===== src/rtl/note_word_classifier.sv =====
// note_word_classifier: collects note symbols into words, classifies each
// finished word, shows the last accepted symbol on a 7-segment display and
// counts emitted words.
module note_word_classifier #(
    parameter int unsigned NOTE_W     = 3,
    parameter int unsigned MAX_LEN    = 4,
    parameter int unsigned CLASS_MODE = 0
) (
    input  logic                             clk,
    input  logic                             Reset,
    input  logic                             in_valid,
    input  logic                             in_tom,
    input  logic [NOTE_W-1:0]                in_note,
    output logic                             in_ready,
    output logic                             out_valid,
    input  logic                             out_ready,
    output logic [1:0]                       out_type,
    output logic [$clog2(MAX_LEN+1)-1:0]     out_len,
    output logic                             out_ovf,
    output logic [6:0]                       seg,
    output logic [15:0]                      word_count
);

    localparam int unsigned LEN_W = $clog2(MAX_LEN + 1);
    localparam int unsigned SYM_W = NOTE_W + 1;

    typedef enum logic [1:0] {
        S_IDLE    = 2'd0,
        S_COLLECT = 2'd1,
        S_EMIT    = 2'd2
    } state_t;

    state_t             state_q, state_d;
    logic [LEN_W-1:0]   len_q, len_d;
    logic               ovf_q, ovf_d;
    logic [SYM_W-1:0]   buf_q [MAX_LEN];
    logic [SYM_W-1:0]   buf_d [MAX_LEN];

    logic               in_ready_d;
    logic               out_valid_d;
    logic [1:0]         out_type_d;
    logic [LEN_W-1:0]   out_len_d;
    logic               out_ovf_d;
    logic [6:0]         seg_d;
    logic [15:0]        word_count_d;

    logic [SYM_W-1:0]   sym_c;
    logic               accept_c;
    logic               is_term_c;
    logic [SYM_W-1:0]   last_sym_c;
    logic [1:0]         class_c;

    // Map one {tom, note} symbol to its word class.
    function automatic logic [1:0] map_sym(input logic [SYM_W-1:0] s);
        logic [1:0] r;
        r = 2'd0;
        if (s == {1'b0, NOTE_W'(3)})      r = 2'd3;
        else if (s == {1'b0, NOTE_W'(4)}) r = 2'd2;
        else if (s == {1'b0, NOTE_W'(5)}) r = 2'd1;
        return r;
    endfunction

    // Active-low hex digit decode, bit order g..a.
    function automatic logic [6:0] hex_seg(input logic [3:0] d);
        logic [6:0] r;
        case (d)
            4'h0:    r = 7'b1000000;
            4'h1:    r = 7'b1111001;
            4'h2:    r = 7'b0100100;
            4'h3:    r = 7'b0110000;
            4'h4:    r = 7'b0011001;
            4'h5:    r = 7'b0010010;
            4'h6:    r = 7'b0000010;
            4'h7:    r = 7'b1111000;
            4'h8:    r = 7'b0000000;
            4'h9:    r = 7'b0010000;
            4'hA:    r = 7'b0001000;
            4'hB:    r = 7'b0000011;
            4'hC:    r = 7'b1000110;
            4'hD:    r = 7'b0100001;
            4'hE:    r = 7'b0000110;
            default: r = 7'b0001110;
        endcase
        return r;
    endfunction

    // Input symbol decode and classification of the word held in the buffer.
    always_comb begin
        sym_c      = {in_tom, in_note};
        accept_c   = in_valid && in_ready;
        is_term_c  = (in_note == '0);
        last_sym_c = '0;
        for (int i = 0; i < int'(MAX_LEN); i++) begin
            if (LEN_W'(i + 1) == len_q) last_sym_c = buf_q[i];
        end
        class_c = 2'd0;
        if (!ovf_q) begin
            if (CLASS_MODE == 0) class_c = map_sym(last_sym_c);
            else if (len_q == LEN_W'(1)) class_c = map_sym(buf_q[0]);
        end
    end

    // Next-state and next-output logic.
    always_comb begin
        state_d      = state_q;
        len_d        = len_q;
        ovf_d        = ovf_q;
        buf_d        = buf_q;
        out_type_d   = out_type;
        out_len_d    = out_len;
        out_ovf_d    = out_ovf;
        seg_d        = seg;
        word_count_d = word_count;

        case (state_q)
            S_IDLE: begin
                if (accept_c) begin
                    if (!is_term_c) begin
                        buf_d[0] = sym_c;
                        len_d    = LEN_W'(1);
                        ovf_d    = 1'b0;
                        state_d  = S_COLLECT;
                    end else begin
                        out_type_d = 2'd0;
                        out_len_d  = '0;
                        out_ovf_d  = 1'b0;
                        state_d    = S_EMIT;
                    end
                end
            end
            S_COLLECT: begin
                if (accept_c) begin
                    if (!is_term_c) begin
                        if (len_q < LEN_W'(MAX_LEN)) begin
                            for (int i = 0; i < int'(MAX_LEN); i++) begin
                                if (LEN_W'(i) == len_q) buf_d[i] = sym_c;
                            end
                            len_d = len_q + LEN_W'(1);
                        end else begin
                            ovf_d = 1'b1;
                        end
                    end else begin
                        out_type_d = class_c;
                        out_len_d  = len_q;
                        out_ovf_d  = ovf_q;
                        state_d    = S_EMIT;
                    end
                end
            end
            S_EMIT: begin
                if (out_ready) begin
                    word_count_d = word_count + 16'd1;
                    state_d      = S_IDLE;
                end
            end
            default: state_d = S_IDLE;
        endcase

        // Display follows every accepted note; terminators leave it alone.
        if (accept_c && !is_term_c) seg_d = hex_seg(sym_c[3:0]);

        in_ready_d  = (state_d != S_EMIT);
        out_valid_d = (state_d == S_EMIT);
    end

    // State and output registers with synchronous reset.
    always_ff @(posedge clk) begin
        if (Reset) begin
            state_q    <= S_IDLE;
            len_q      <= '0;
            ovf_q      <= 1'b0;
            for (int i = 0; i < int'(MAX_LEN); i++) buf_q[i] <= '0;
            in_ready   <= 1'b1;
            out_valid  <= 1'b0;
            out_type   <= 2'd0;
            out_len    <= '0;
            out_ovf    <= 1'b0;
            seg        <= 7'b1111111;
            word_count <= 16'd0;
        end else begin
            state_q    <= state_d;
            len_q      <= len_d;
            ovf_q      <= ovf_d;
            for (int i = 0; i < int'(MAX_LEN); i++) buf_q[i] <= buf_d[i];
            in_ready   <= in_ready_d;
            out_valid  <= out_valid_d;
            out_type   <= out_type_d;
            out_len    <= out_len_d;
            out_ovf    <= out_ovf_d;
            seg        <= seg_d;
            word_count <= word_count_d;
        end
    end

endmodule


===== config.mk =====
export PLATFORM = asap7
export DESIGN_NAME = note_word_classifier
export DESIGN_NICKNAME = d
export VERILOG_FILES = /design/src/rtl/note_word_classifier.sv
export SDC_FILE = /design/constraint.sdc
export NUM_CORES = 1
export LEC_CHECK = 0
export CAP_MARGIN = 20
export CORE_ASPECT_RATIO = 0.9
export CORE_MARGIN = 1
export CORE_UTILIZATION = 55
export CORNER = BC
export CTS_BUF_LIST = BUFx4_ASAP7_75t_R
export CTS_CLUSTER_DIAMETER = 50
export CTS_CLUSTER_SIZE = 40
export DETAILED_ROUTE_END_ITERATION = 10
export DONT_BUFFER_PORTS = 1
export PLACE_DENSITY = 0.73
export SYNTH_ARGS = -nofsm -noshare
export SYNTH_HDL_FRONTEND = slang
export SYNTH_SLANG_ARGS = --single-unit
export TNS_END_PERCENT = 10

===== constraint.sdc =====
# times in ps, capacitances in fF
create_clock -name clk -period 270 [get_ports clk]
set_input_delay 13.5 -clock clk [delete_from_list [all_inputs] [get_ports clk]]
set_output_delay 13.5 -clock clk [all_outputs]
set_load 3 [all_outputs]

==> metrics, run 1 <==
status=finished, final reports clean; largest net degree at the start of global routing=39; Root Buffer Master=BUFx4; area of the multi-input gates=19.7 um2; CP required=307 ps; number of inserted diodes=0; I/O pins=39; CP Data Arrival Time=270 ps; XOR/XNOR share of the synthesized area=0.0294; crit start category=flip-flop; vias=2,655; Initial DRT Pass Iterations=4; peak supply drop=2.77 mV; area leader, netlist=DFFHQNx1; syn_nets=326; count leader, synth=DFFHQNx1; Synth top area share=0.392; Core Region=68.9 um2; fraction of the mapped netlist area in simple logic gates=0.277; final period utilization=0.863; minimum clock period=233 ps; Clock Skew=3.97 ps; Slew headroom=0.764; Buf/Inv on CP=1; GR Overflow Total=0; CP most frequent cell=OR5x1; wire length on M3=about 300 um; CP Depth=6; HPWL Detailed=466 um; Power Density=12,700 nW/um2; Min Hold Slack=around 1.8 ps; path depth of the worst reg2reg path=6; Fmax=4.29 GHz; fraction of layout instances using a drive strength above 1=0.273; CTS resizes=0; Final Hold Vio Count=0; largest stage delay on the critical path=~51 ps; Synth Cell Area=38.7 um2; routed vias/inst=6.91; critical path type=reg -> reg; Layout area overhead=6.29%; Pins Over Slew Limit=0; adder-cell share of the synthesized area=0.00339; Worst Tran Pin Value=between 70 and 80 ps; DRC Markers=0; Async SR Flop Fraction=0; starting density of the core=0.561; # port buffers=0; number of global-route vias before repair=2,404; gate count after technology mapping=around 320; Hold Path Cell Cnt=3; setup TNS=0 ps; Clk Latency, worst-skew pair=44 ps; Ys Warns=1; H-tree depth=2; Max clock buf depth=2; top post-synthesis cells by area=DFFHQNx1, NAND2x1, INVx1; critical path's slowest cell=DFFHQNx1; Most used DFF post-synth=DFFHQNx1; Site Rows=29; flip-flop and latch area=15.2 um2; Max-cap violations=0; CP delay by family, top=simple AND/OR/NAND/NOR gates; CTS tree=done; first-pass GRT wire length=1090 um; average cell area after synthesis=0.122 um2; RSZ-0062 raised after global routing=false; total wire length=approximately 670 um; CP Capture Type=flip-flop; total track usage=0.0762; Seq/Total Area, Yosys=0.392; Final nets=about 330; # setup viols final=0; synthesized flop and latch total=52; leakage=25.3 nW; post-synthesis compound-gate area fraction=0.200; crit path cell chain=INVx2, OR5x1, OR5x1, OR4x1, OAI21x1, AND3x2; largest family of logic cells by synthesized area=simple AND/OR/NAND/NOR gates; Die X=between 10 and 15 um; crit-path max FO=6; DIE AREA=108 um2; Reg clk slew, reported paths=23 ps; Die H=9.96 um; Worst Hold Class=in -> reg; filler instances=380; CTS buffer count=5; Routed M2 length=288 um; clock sink count=52; synth unique cells=32; Starting DRT DRC Count=between 100 and 150; M4 wire length=55 um; Routed Antenna Nets=0; Post-synth top cells=DFFHQNx1, INVx1, NAND2x1, OR3x1, AND3x1; Placer Congestion=around 0.53; top routing layer used=M5; Avg WL per Cell=1.74 um
## power breakdown
part           leakage, nW  internal (W)  switching (W)
clock                0.538     0.0000568      0.0000926
sequential            8.31      0.000297     0.00000651
combinational         16.5     0.0000310      0.0000382
## cells by family after synthesis
family          Yosys count
compound gates           70
buf+inv                  71
xor+xnor                  7
simple gates            117
flops                    52
fa+ha+maj                 1
## stage by stage
step | cell area (um2) | std cells | setup WS [ps] | power (W) | utilization
after floorplan | 38.7 | 318 | 43.8 | 0.000378 | -
after global placement | 39.3 | 361 | 36.4 | 0.000376 | 0.570
after detailed placement | 39.3 | 361 | 34.9 | 0.000376 | 0.570
after CTS | 41.1 | 384 | 37.9 | 0.000525 | 0.597
after global routing | 41.1 | 384 | 31.8 | 0.000535 | 0.597
final | 41.1 | 384 | 36.9 | 0.000522 | 0.597
## area by class of cell
class / instances / share of cell area
tap: 58 / 0.0411
clock buffer: 6 / 0.0149
multi-input combinational: 195 / 0.480
timing repair buffer: 20 / 0.0372
clock inverter: 2 / 0.00319
inverter: 51 / 0.0546
sequential: 52 / 0.369
## worst paths after layout
path                                 start             end  slack, ps
worst max-delay path            state_q[0]  word_count[10]         37
worst min-delay path            in_note[0]          seg[5]          2
worst max register to register  state_q[0]  word_count[10]         37
worst min register to register      seg[1]          seg[1]         45
## flip-flops by register name, indices dropped and copies added, names as in the netlist
name,flops
buf_q,16
in_ready,1
len_q,3
out_len,3
out_ovf,1
out_type,2
ovf_q,1
seg,7
state_q,2
word_count,16
## cell usage in the layout, fill, tap and decap left out, drive strengths merged, types with 2 or more instances in the layout
cell type and n:
AND2 12, AND3 20, AND4 3, AO21 18, AO221 3, AO32 2, AOI21 4, AOI211 2
BUF 26, DFFHQN 52, INV 53, NAND2 31, NOR2 11, OA21 15, OA211 17, OAI21 8
OR2 7, OR3 20, OR4 6, OR5 4, XNOR2 7
## per-layer routing
metal | global-route usage | vias up
M2 | 0.187 | 1405
M5 | 0.0211 | 0
M6 | 0 | 0
M1 | - | 1071
M7 | 0 | -
M4 | 0.0220 | 31
M3 | 0.141 | 148
## worst reg2reg max path, stage delays in order (launching register included)
cell and delay, ps:
DFFHQNx1 51, INVx2 12, OR5x1 44, OR5x1 49, OR4x1 39, OAI21x1 12, AND3x2 21
## timing repair
| action | CTS | global route |
|---|---|---|
| hold buffers | 15 | 0 |
| hold endpoints to repair | 33 | 0 |
| setup buffers | 0 | 0 |
Power figures use the tool's default switching activity.
==> run 2: changes to the inputs <==
--- a/config.mk
+++ b/config.mk
@@ -15,7 +15,7 @@
 export CTS_CLUSTER_SIZE = 40
 export DETAILED_ROUTE_END_ITERATION = 10
 export DONT_BUFFER_PORTS = 1
-export PLACE_DENSITY = 0.73
+export PLACE_DENSITY = 0.76
 export SYNTH_ARGS = -nofsm -noshare
 export SYNTH_HDL_FRONTEND = slang
 export SYNTH_SLANG_ARGS = --single-unit
==> constraint.sdc (replaced) <==
# times in ps, capacitances in fF
create_clock -name clk -period 190 [get_ports clk]
set_input_delay 9.5 -clock clk [delete_from_list [all_inputs] [get_ports clk]]
set_output_delay 9.5 -clock clk [all_outputs]
set_load 3 [all_outputs]
==> metrics, run 2 (synthesis results as in run 1) <==
Slew headroom=0.800 (+0.0363); placed insts=390 (+8.0%); Final nets=381 (+14%); Clock Skew=4.29 ps (+0.324 ps); crit-path max FO=4 (-2); final period utilization=1.04 (+0.172); Placer Congestion=0.553 (+4.8%); setup TNS=-19.7 ps (-19.7 ps); clock power share=0.291 (+0.005); DIE AREA=108 um2 (unchanged); Site Rows=29 (unchanged); status=complete, but fails checks; Sequential Power Share=0.556 (-0.025); I/O pins=39 (unchanged); Buf/Inv on CP=1 (unchanged); leakage=31.0 nW (+23%); routed vias/inst=6.84 (-1.1%); pre-CTS setup slack=-10.4 ps (-45.3 ps); Final Hold Vio Count=0 (unchanged); crit path cell chain=INVx2, OR5x1, OR4x1, OR5x1, XNOR2x2, AND2x2; Layout area overhead=17.2%; first-pass GRT wire length=1210 um (+11%); critical path type=reg -> reg; CP most frequent cell=OR5x1; Reg clk slew, reported paths=24 ps (+2 ps); leading cell type in the layout, fill and taps excluded=DFFHQNx1; Clk Latency, worst-skew pair=46 ps (about the same); H-tree depth=2 (unchanged); Max-cap violations=0 (unchanged); clock sink count=52 (unchanged); flip-flop and latch area=15.2 um2 (about the same); total wire length=739 um (+11%); Routed Antenna Nets=0 (unchanged); HPWL Detailed=505 um (+8.3%); largest stage delay on the critical path=44 ps (-6 ps); CP Data Arrival Time=235 ps (-35 ps); CP delay by family, top=simple AND/OR/NAND/NOR gates; largest net degree at the start of global routing=38 (-2.6%); Top Registers=buf_q: 16 flops, word_count: 16 flops, seg: 7 flops; Sw Ratio=0.281 (+0.0183); combinational power share=0.153 (+0.020); total track usage=0.0849 (+0.00876); Power Density=17,100 nW/um2 (+34%); overall power=0.000773 W (+48%); filler instances=370 (-2.6%); peak supply drop=4.12 mV (+49%); vias=2,954 (+11%); fraction of layout instances using a drive strength above 1=0.369 (+0.0960); Min Hold Slack=1.14 ps (-0.671 ps); # setup viols final=5 (+5); RSZ-0062 raised after global routing=true; CP required=228 ps (-79 ps); Pint=0.000556 W (+44%); Avg WL per Cell=1.71 um (-1.5%); failing checks=negative setup slack; Max clock buf depth=2 (unchanged); number of inserted diodes=0 (unchanged); critical path's slowest cell=DFFHQNx1; Worst Hold Class=in -> reg; Initial DRT Pass Iterations=3 (-1); area of the multi-input gates=19.7 um2 (unchanged); Die X=10.8 um (unchanged); DRC Markers=0 (unchanged); GR Overflow Total=0 (unchanged); final critical-path setup slack=-6.78 ps (-43.6 ps); CTS tree=done; Starting DRT DRC Count=59 (-48%); Worst Tran Pin Value=64.0 ps (-11.6 ps); Die H=9.96 um (unchanged); Non-Filler Instances=432 (+13%); number of global-route vias before repair=2,697 (+12%); minimum clock period=197 ps (-36.4 ps); commonest non-fill, non-tap cells in the layout=DFFHQNx1, INVx1, BUFx2, NAND2x1, BUFx3; # port buffers=0 (unchanged); path depth of the worst reg2reg path=6 (unchanged); Hold Path Cell Cnt=3 (unchanged); Fmax=5.08 GHz (+18%); CTS buffer count=5 (unchanged); CP Capture Type=flip-flop; Pins Over Slew Limit=0 (unchanged); Core Region=68.9 um2 (unchanged); CP Depth=6 (unchanged); crit start category=flip-flop; Root Buffer Master=BUFx4; starting density of the core=0.561 (unchanged); NetSw=0.000217 W (+58%)
## run 2: metrics by stage
stage,instance area [um2],utilization
5_1_grt,45.3,0.658
3_5_place_dp,42.0,0.609
6_report,45.3,0.658
2_1_floorplan,38.7,-
3_3_place_gp,42.0,0.609
4_1_cts,45.3,0.657
## run 2: worst register-to-register path: stages, from the launching register on
cell      delay, ps
DFFHQNx1         44
INVx2            11
OR5x1            32
OR4x1            33
OR5x1            33
XNOR2x2          22
AND2x2           14
## run 2: final cells by class
| class | count | area share |
|---|---|---|
| timing repair buffer | 68 | 0.126 |
| inverter | 51 | 0.0495 |
| multi-input combinational | 195 | 0.435 |
| clock inverter | 3 | 0.00611 |
| clock buffer | 5 | 0.0113 |
| tap | 58 | 0.0373 |
| sequential | 52 | 0.335 |
## run 2: timing repair
| action | in CTS | in global routing |
|---|---|---|
| setup buffers | 1 | 0 |
| resized for setup | 2 | 1 |
| endpoints found under the hold margin | 36 | 2 |
| pin swaps | 1 | 2 |
| hold buffers | 32 | 1 |
| endpoints found under the setup margin | 6 | 10 |
## run 2: layer usage
layer / part of all wire / up-vias / global-route usage / routed length [um]
M1: - / 1167 / - / -
M2: 0.38 / 1571 / 0.190 / 280
M3: 0.48 / 186 / 0.172 / 354
M4: 0.10 / 30 / 0.0282 / 77
M5: 0.037 / 0 / 0.0211 / 27
M6: 0 / 0 / 0 / 0
M7: 0 / - / 0 / 0
## run 2: path summary, 6_finish.rpt
path                                 start             end  slack [ps]
worst max register to register  state_q[0]  word_count[15]          -7
worst max-delay path            state_q[0]  word_count[15]          -7
worst min-delay path                 Reset   word_count[5]           1
worst min register to register      seg[1]          seg[1]          46
## run 2: power by group through the flow
stage,Clock (W),Combinational [W],Sequential (W)
finish,0.000225,0.000118,0.000430
global route,0.000237,0.000123,0.000431
CTS,0.000224,0.000117,0.000430
detailed placement,0,0.0000987,0.000447
global placement,0,0.0000978,0.000447
floorplan,0,0.0000921,0.000446
==> run 3: changes to the inputs <==
--- a/config.mk
+++ b/config.mk
@@ -6,7 +6,6 @@
 export NUM_CORES = 1
 export LEC_CHECK = 0
 export CAP_MARGIN = 20
-export CORE_ASPECT_RATIO = 0.9
 export CORE_MARGIN = 1
 export CORE_UTILIZATION = 55
 export CORNER = BC
==> metrics, run 3 (synthesis results as in run 1) <==
Pint=0.000559 W (+0.61%); Post-DP Area=42.0 um2 (unchanged); H-tree depth=2 (unchanged); # port buffers=0 (unchanged); Die H=10.4 um (+4.3%); GR Overflow Total=0 (unchanged); total track usage=0.0829 (-0.00206); Max clock buf depth=2 (unchanged); CP Data Arrival Time=227 ps (-7 ps); Sequential Power Share=0.566 (+0.010); number of inserted diodes=0 (unchanged); clock sink count=52 (unchanged); Final nets=378 (-0.79%); I/O pins=39 (unchanged); first-pass GRT wire length=1190 um (-2.0%); routed vias/inst=6.51 (-4.8%); Placer Congestion=0.511 (-7.7%); Clk Latency, worst-skew pair=43 ps (-2 ps); CTS tree=done; Reg clk slew, reported paths=22 ps (-3 ps); Final Hold Vio Count=0 (unchanged); leading cell type in the layout, fill and taps excluded=DFFHQNx1; NetSw=0.000200 W (-8.2%); DRC Markers=0 (unchanged); DIE AREA=108 um2 (about the same); crit path cell chain=INVx2, OR5x1, OR4x1, OR5x1, XNOR2x2, AND2x2; minimum clock period=190 ps (-7.06 ps); Die X=10.4 um (-4.2%); Slew headroom=0.793 (-0.00708); largest stage delay on the critical path=44 ps (about the same); filler instances=365 (-1.4%); Initial DRT Pass Iterations=3 (unchanged); starting density of the core=0.574 (+0.0130); Sw Ratio=0.263 (-0.0181); Worst Tran Pin Value=66.2 ps (+2.27 ps); cell area after layout=45.0 um2 (-0.77%); Starting DRT DRC Count=80 (+36%); Root Buffer Master=BUFx4; CP most frequent cell=OR5x1; Fmax=5.27 GHz (+3.7%); crit-path max FO=3 (-1); peak supply drop=5.05 mV (+23%); largest net degree at the start of global routing=38 (unchanged); Power Density=16,900 nW/um2 (-1.1%); HPWL Detailed=490 um (-2.8%); Max-cap violations=0 (unchanged); critical path's slowest cell=DFFHQNx1; Pins Over Slew Limit=0 (unchanged); number of global-route vias before repair=2,646 (-1.9%); Clock Skew=2.46 ps (-1.83 ps); status=finished, final reports clean; Layout area overhead=16.3%; CP Capture Type=flip-flop; clock power share=0.282 (-0.009); Core Region=67.4 um2 (-2.3%); combinational power share=0.152 (about the same); Buf/Inv on CP=1 (unchanged); vias=2,807 (-5.0%); RSZ-0062 raised after global routing=true; Site Rows=30 (+3.4%); crit start category=flip-flop; Avg WL per Cell=1.62 um (-5.1%); fraction of layout instances using a drive strength above 1=0.361 (-0.00780); CP delay by family, top=simple AND/OR/NAND/NOR gates; Routed Antenna Nets=0 (unchanged); CTS buffer count=5 (unchanged); commonest non-fill, non-tap cells in the layout=DFFHQNx1, INVx1, BUFx3, NAND2x1, BUFx2; overall power=0.000759 W (-1.9%); leakage=30.5 nW (-1.7%); Top Registers=buf_q: 16 flops, word_count: 16 flops, seg: 7 flops; total wire length=700 um (-5.3%); # setup viols final=0 (-5); critical path type=reg -> reg; CP required=227 ps (about the same); Worst Hold Class=in -> reg; final period utilization=0.999 (-0.0372)
-- run 3: changes by cell type in the layout (fill, tap and decap cells not counted), sizes merged --
| cell | before | now |
|---|---|---|
| INV | 54 | 53 |
| BUF | 73 | 71 |
-- run 3: metal layers --
metal,vias up,GRT usage,part of all wire,wire (um)
M7,-,0,0,0
M2,1463,0.182,0.38,269
M6,0,0,0,0
M5,0,0.0213,0.031,22
M3,153,0.167,0.48,334
M1,1161,-,-,-
M4,30,0.0309,0.10,73
-- run 3: worst reg2reg max path, delay by kind of cell (launching register included) --
family / cells / stage delay [ps]
xor gates and xnor gates: 1 / 23
buffers and inverters: 1 / 7
DFF: 1 / 44
and+or+nand+nor: 4 / 110
-- run 3: metrics by stage --
step	setup TNS, ps	util	hold slack (ps)	std cells	setup slack [ps]
after global placement	-3.53	0.623	6.60	392	-2.99
after CTS	-1.30	0.668	0.485	431	-1.30
after global routing	-11.5	0.668	1.41	431	-5.11
after detailed placement	-8.60	0.623	6.40	392	-4.95
final	0	0.668	1.43	431	0.277
after floorplan	-180	-	11.5	318	-28.1
-- run 3: path summary, 6_finish.rpt --
kind / from / to / slack [ps] / cells past startpoint
hold reg to reg: seg[1] / seg[1] / 46 / 2
setup / recovery: state_q[0] / word_count[15] / 0.3 / 6
setup reg to reg: state_q[0] / word_count[15] / 0.3 / 6
hold / removal: Reset / in_ready / 1 / 4
-- run 3: power groups by stage --
stage,clock (W),combinational [W],sequential [W]
2_1_floorplan,0,0.0000921,0.000446
3_3_place_gp,0,0.0000981,0.000446
3_5_place_dp,0,0.0000986,0.000446
4_1_cts,0.000214,0.000115,0.000430
5_1_grt,0.000226,0.000122,0.000430
6_report,0.000214,0.000116,0.000430
-- run 3: timing repair --
item | in CTS | in global routing
hold buffers | 31 | 0
endpoints found under the hold margin | 35 | 0
pin swaps | 1 | 0
endpoints found under the setup margin | 1 | 4
gates resized for setup | 0 | 0
setup buffers | 0 | 0
-- run 3: area by class of cell --
type,instances,area [um2],share of cell area
multi-input combinational,195,19.7,0.439
clock buffer,6,0.612,0.0136
timing repair buffer,65,5.35,0.119
tap,60,1.75,0.0389
sequential,52,15.2,0.337
clock inverter,2,0.131,0.00292
inverter,51,2.25,0.0499
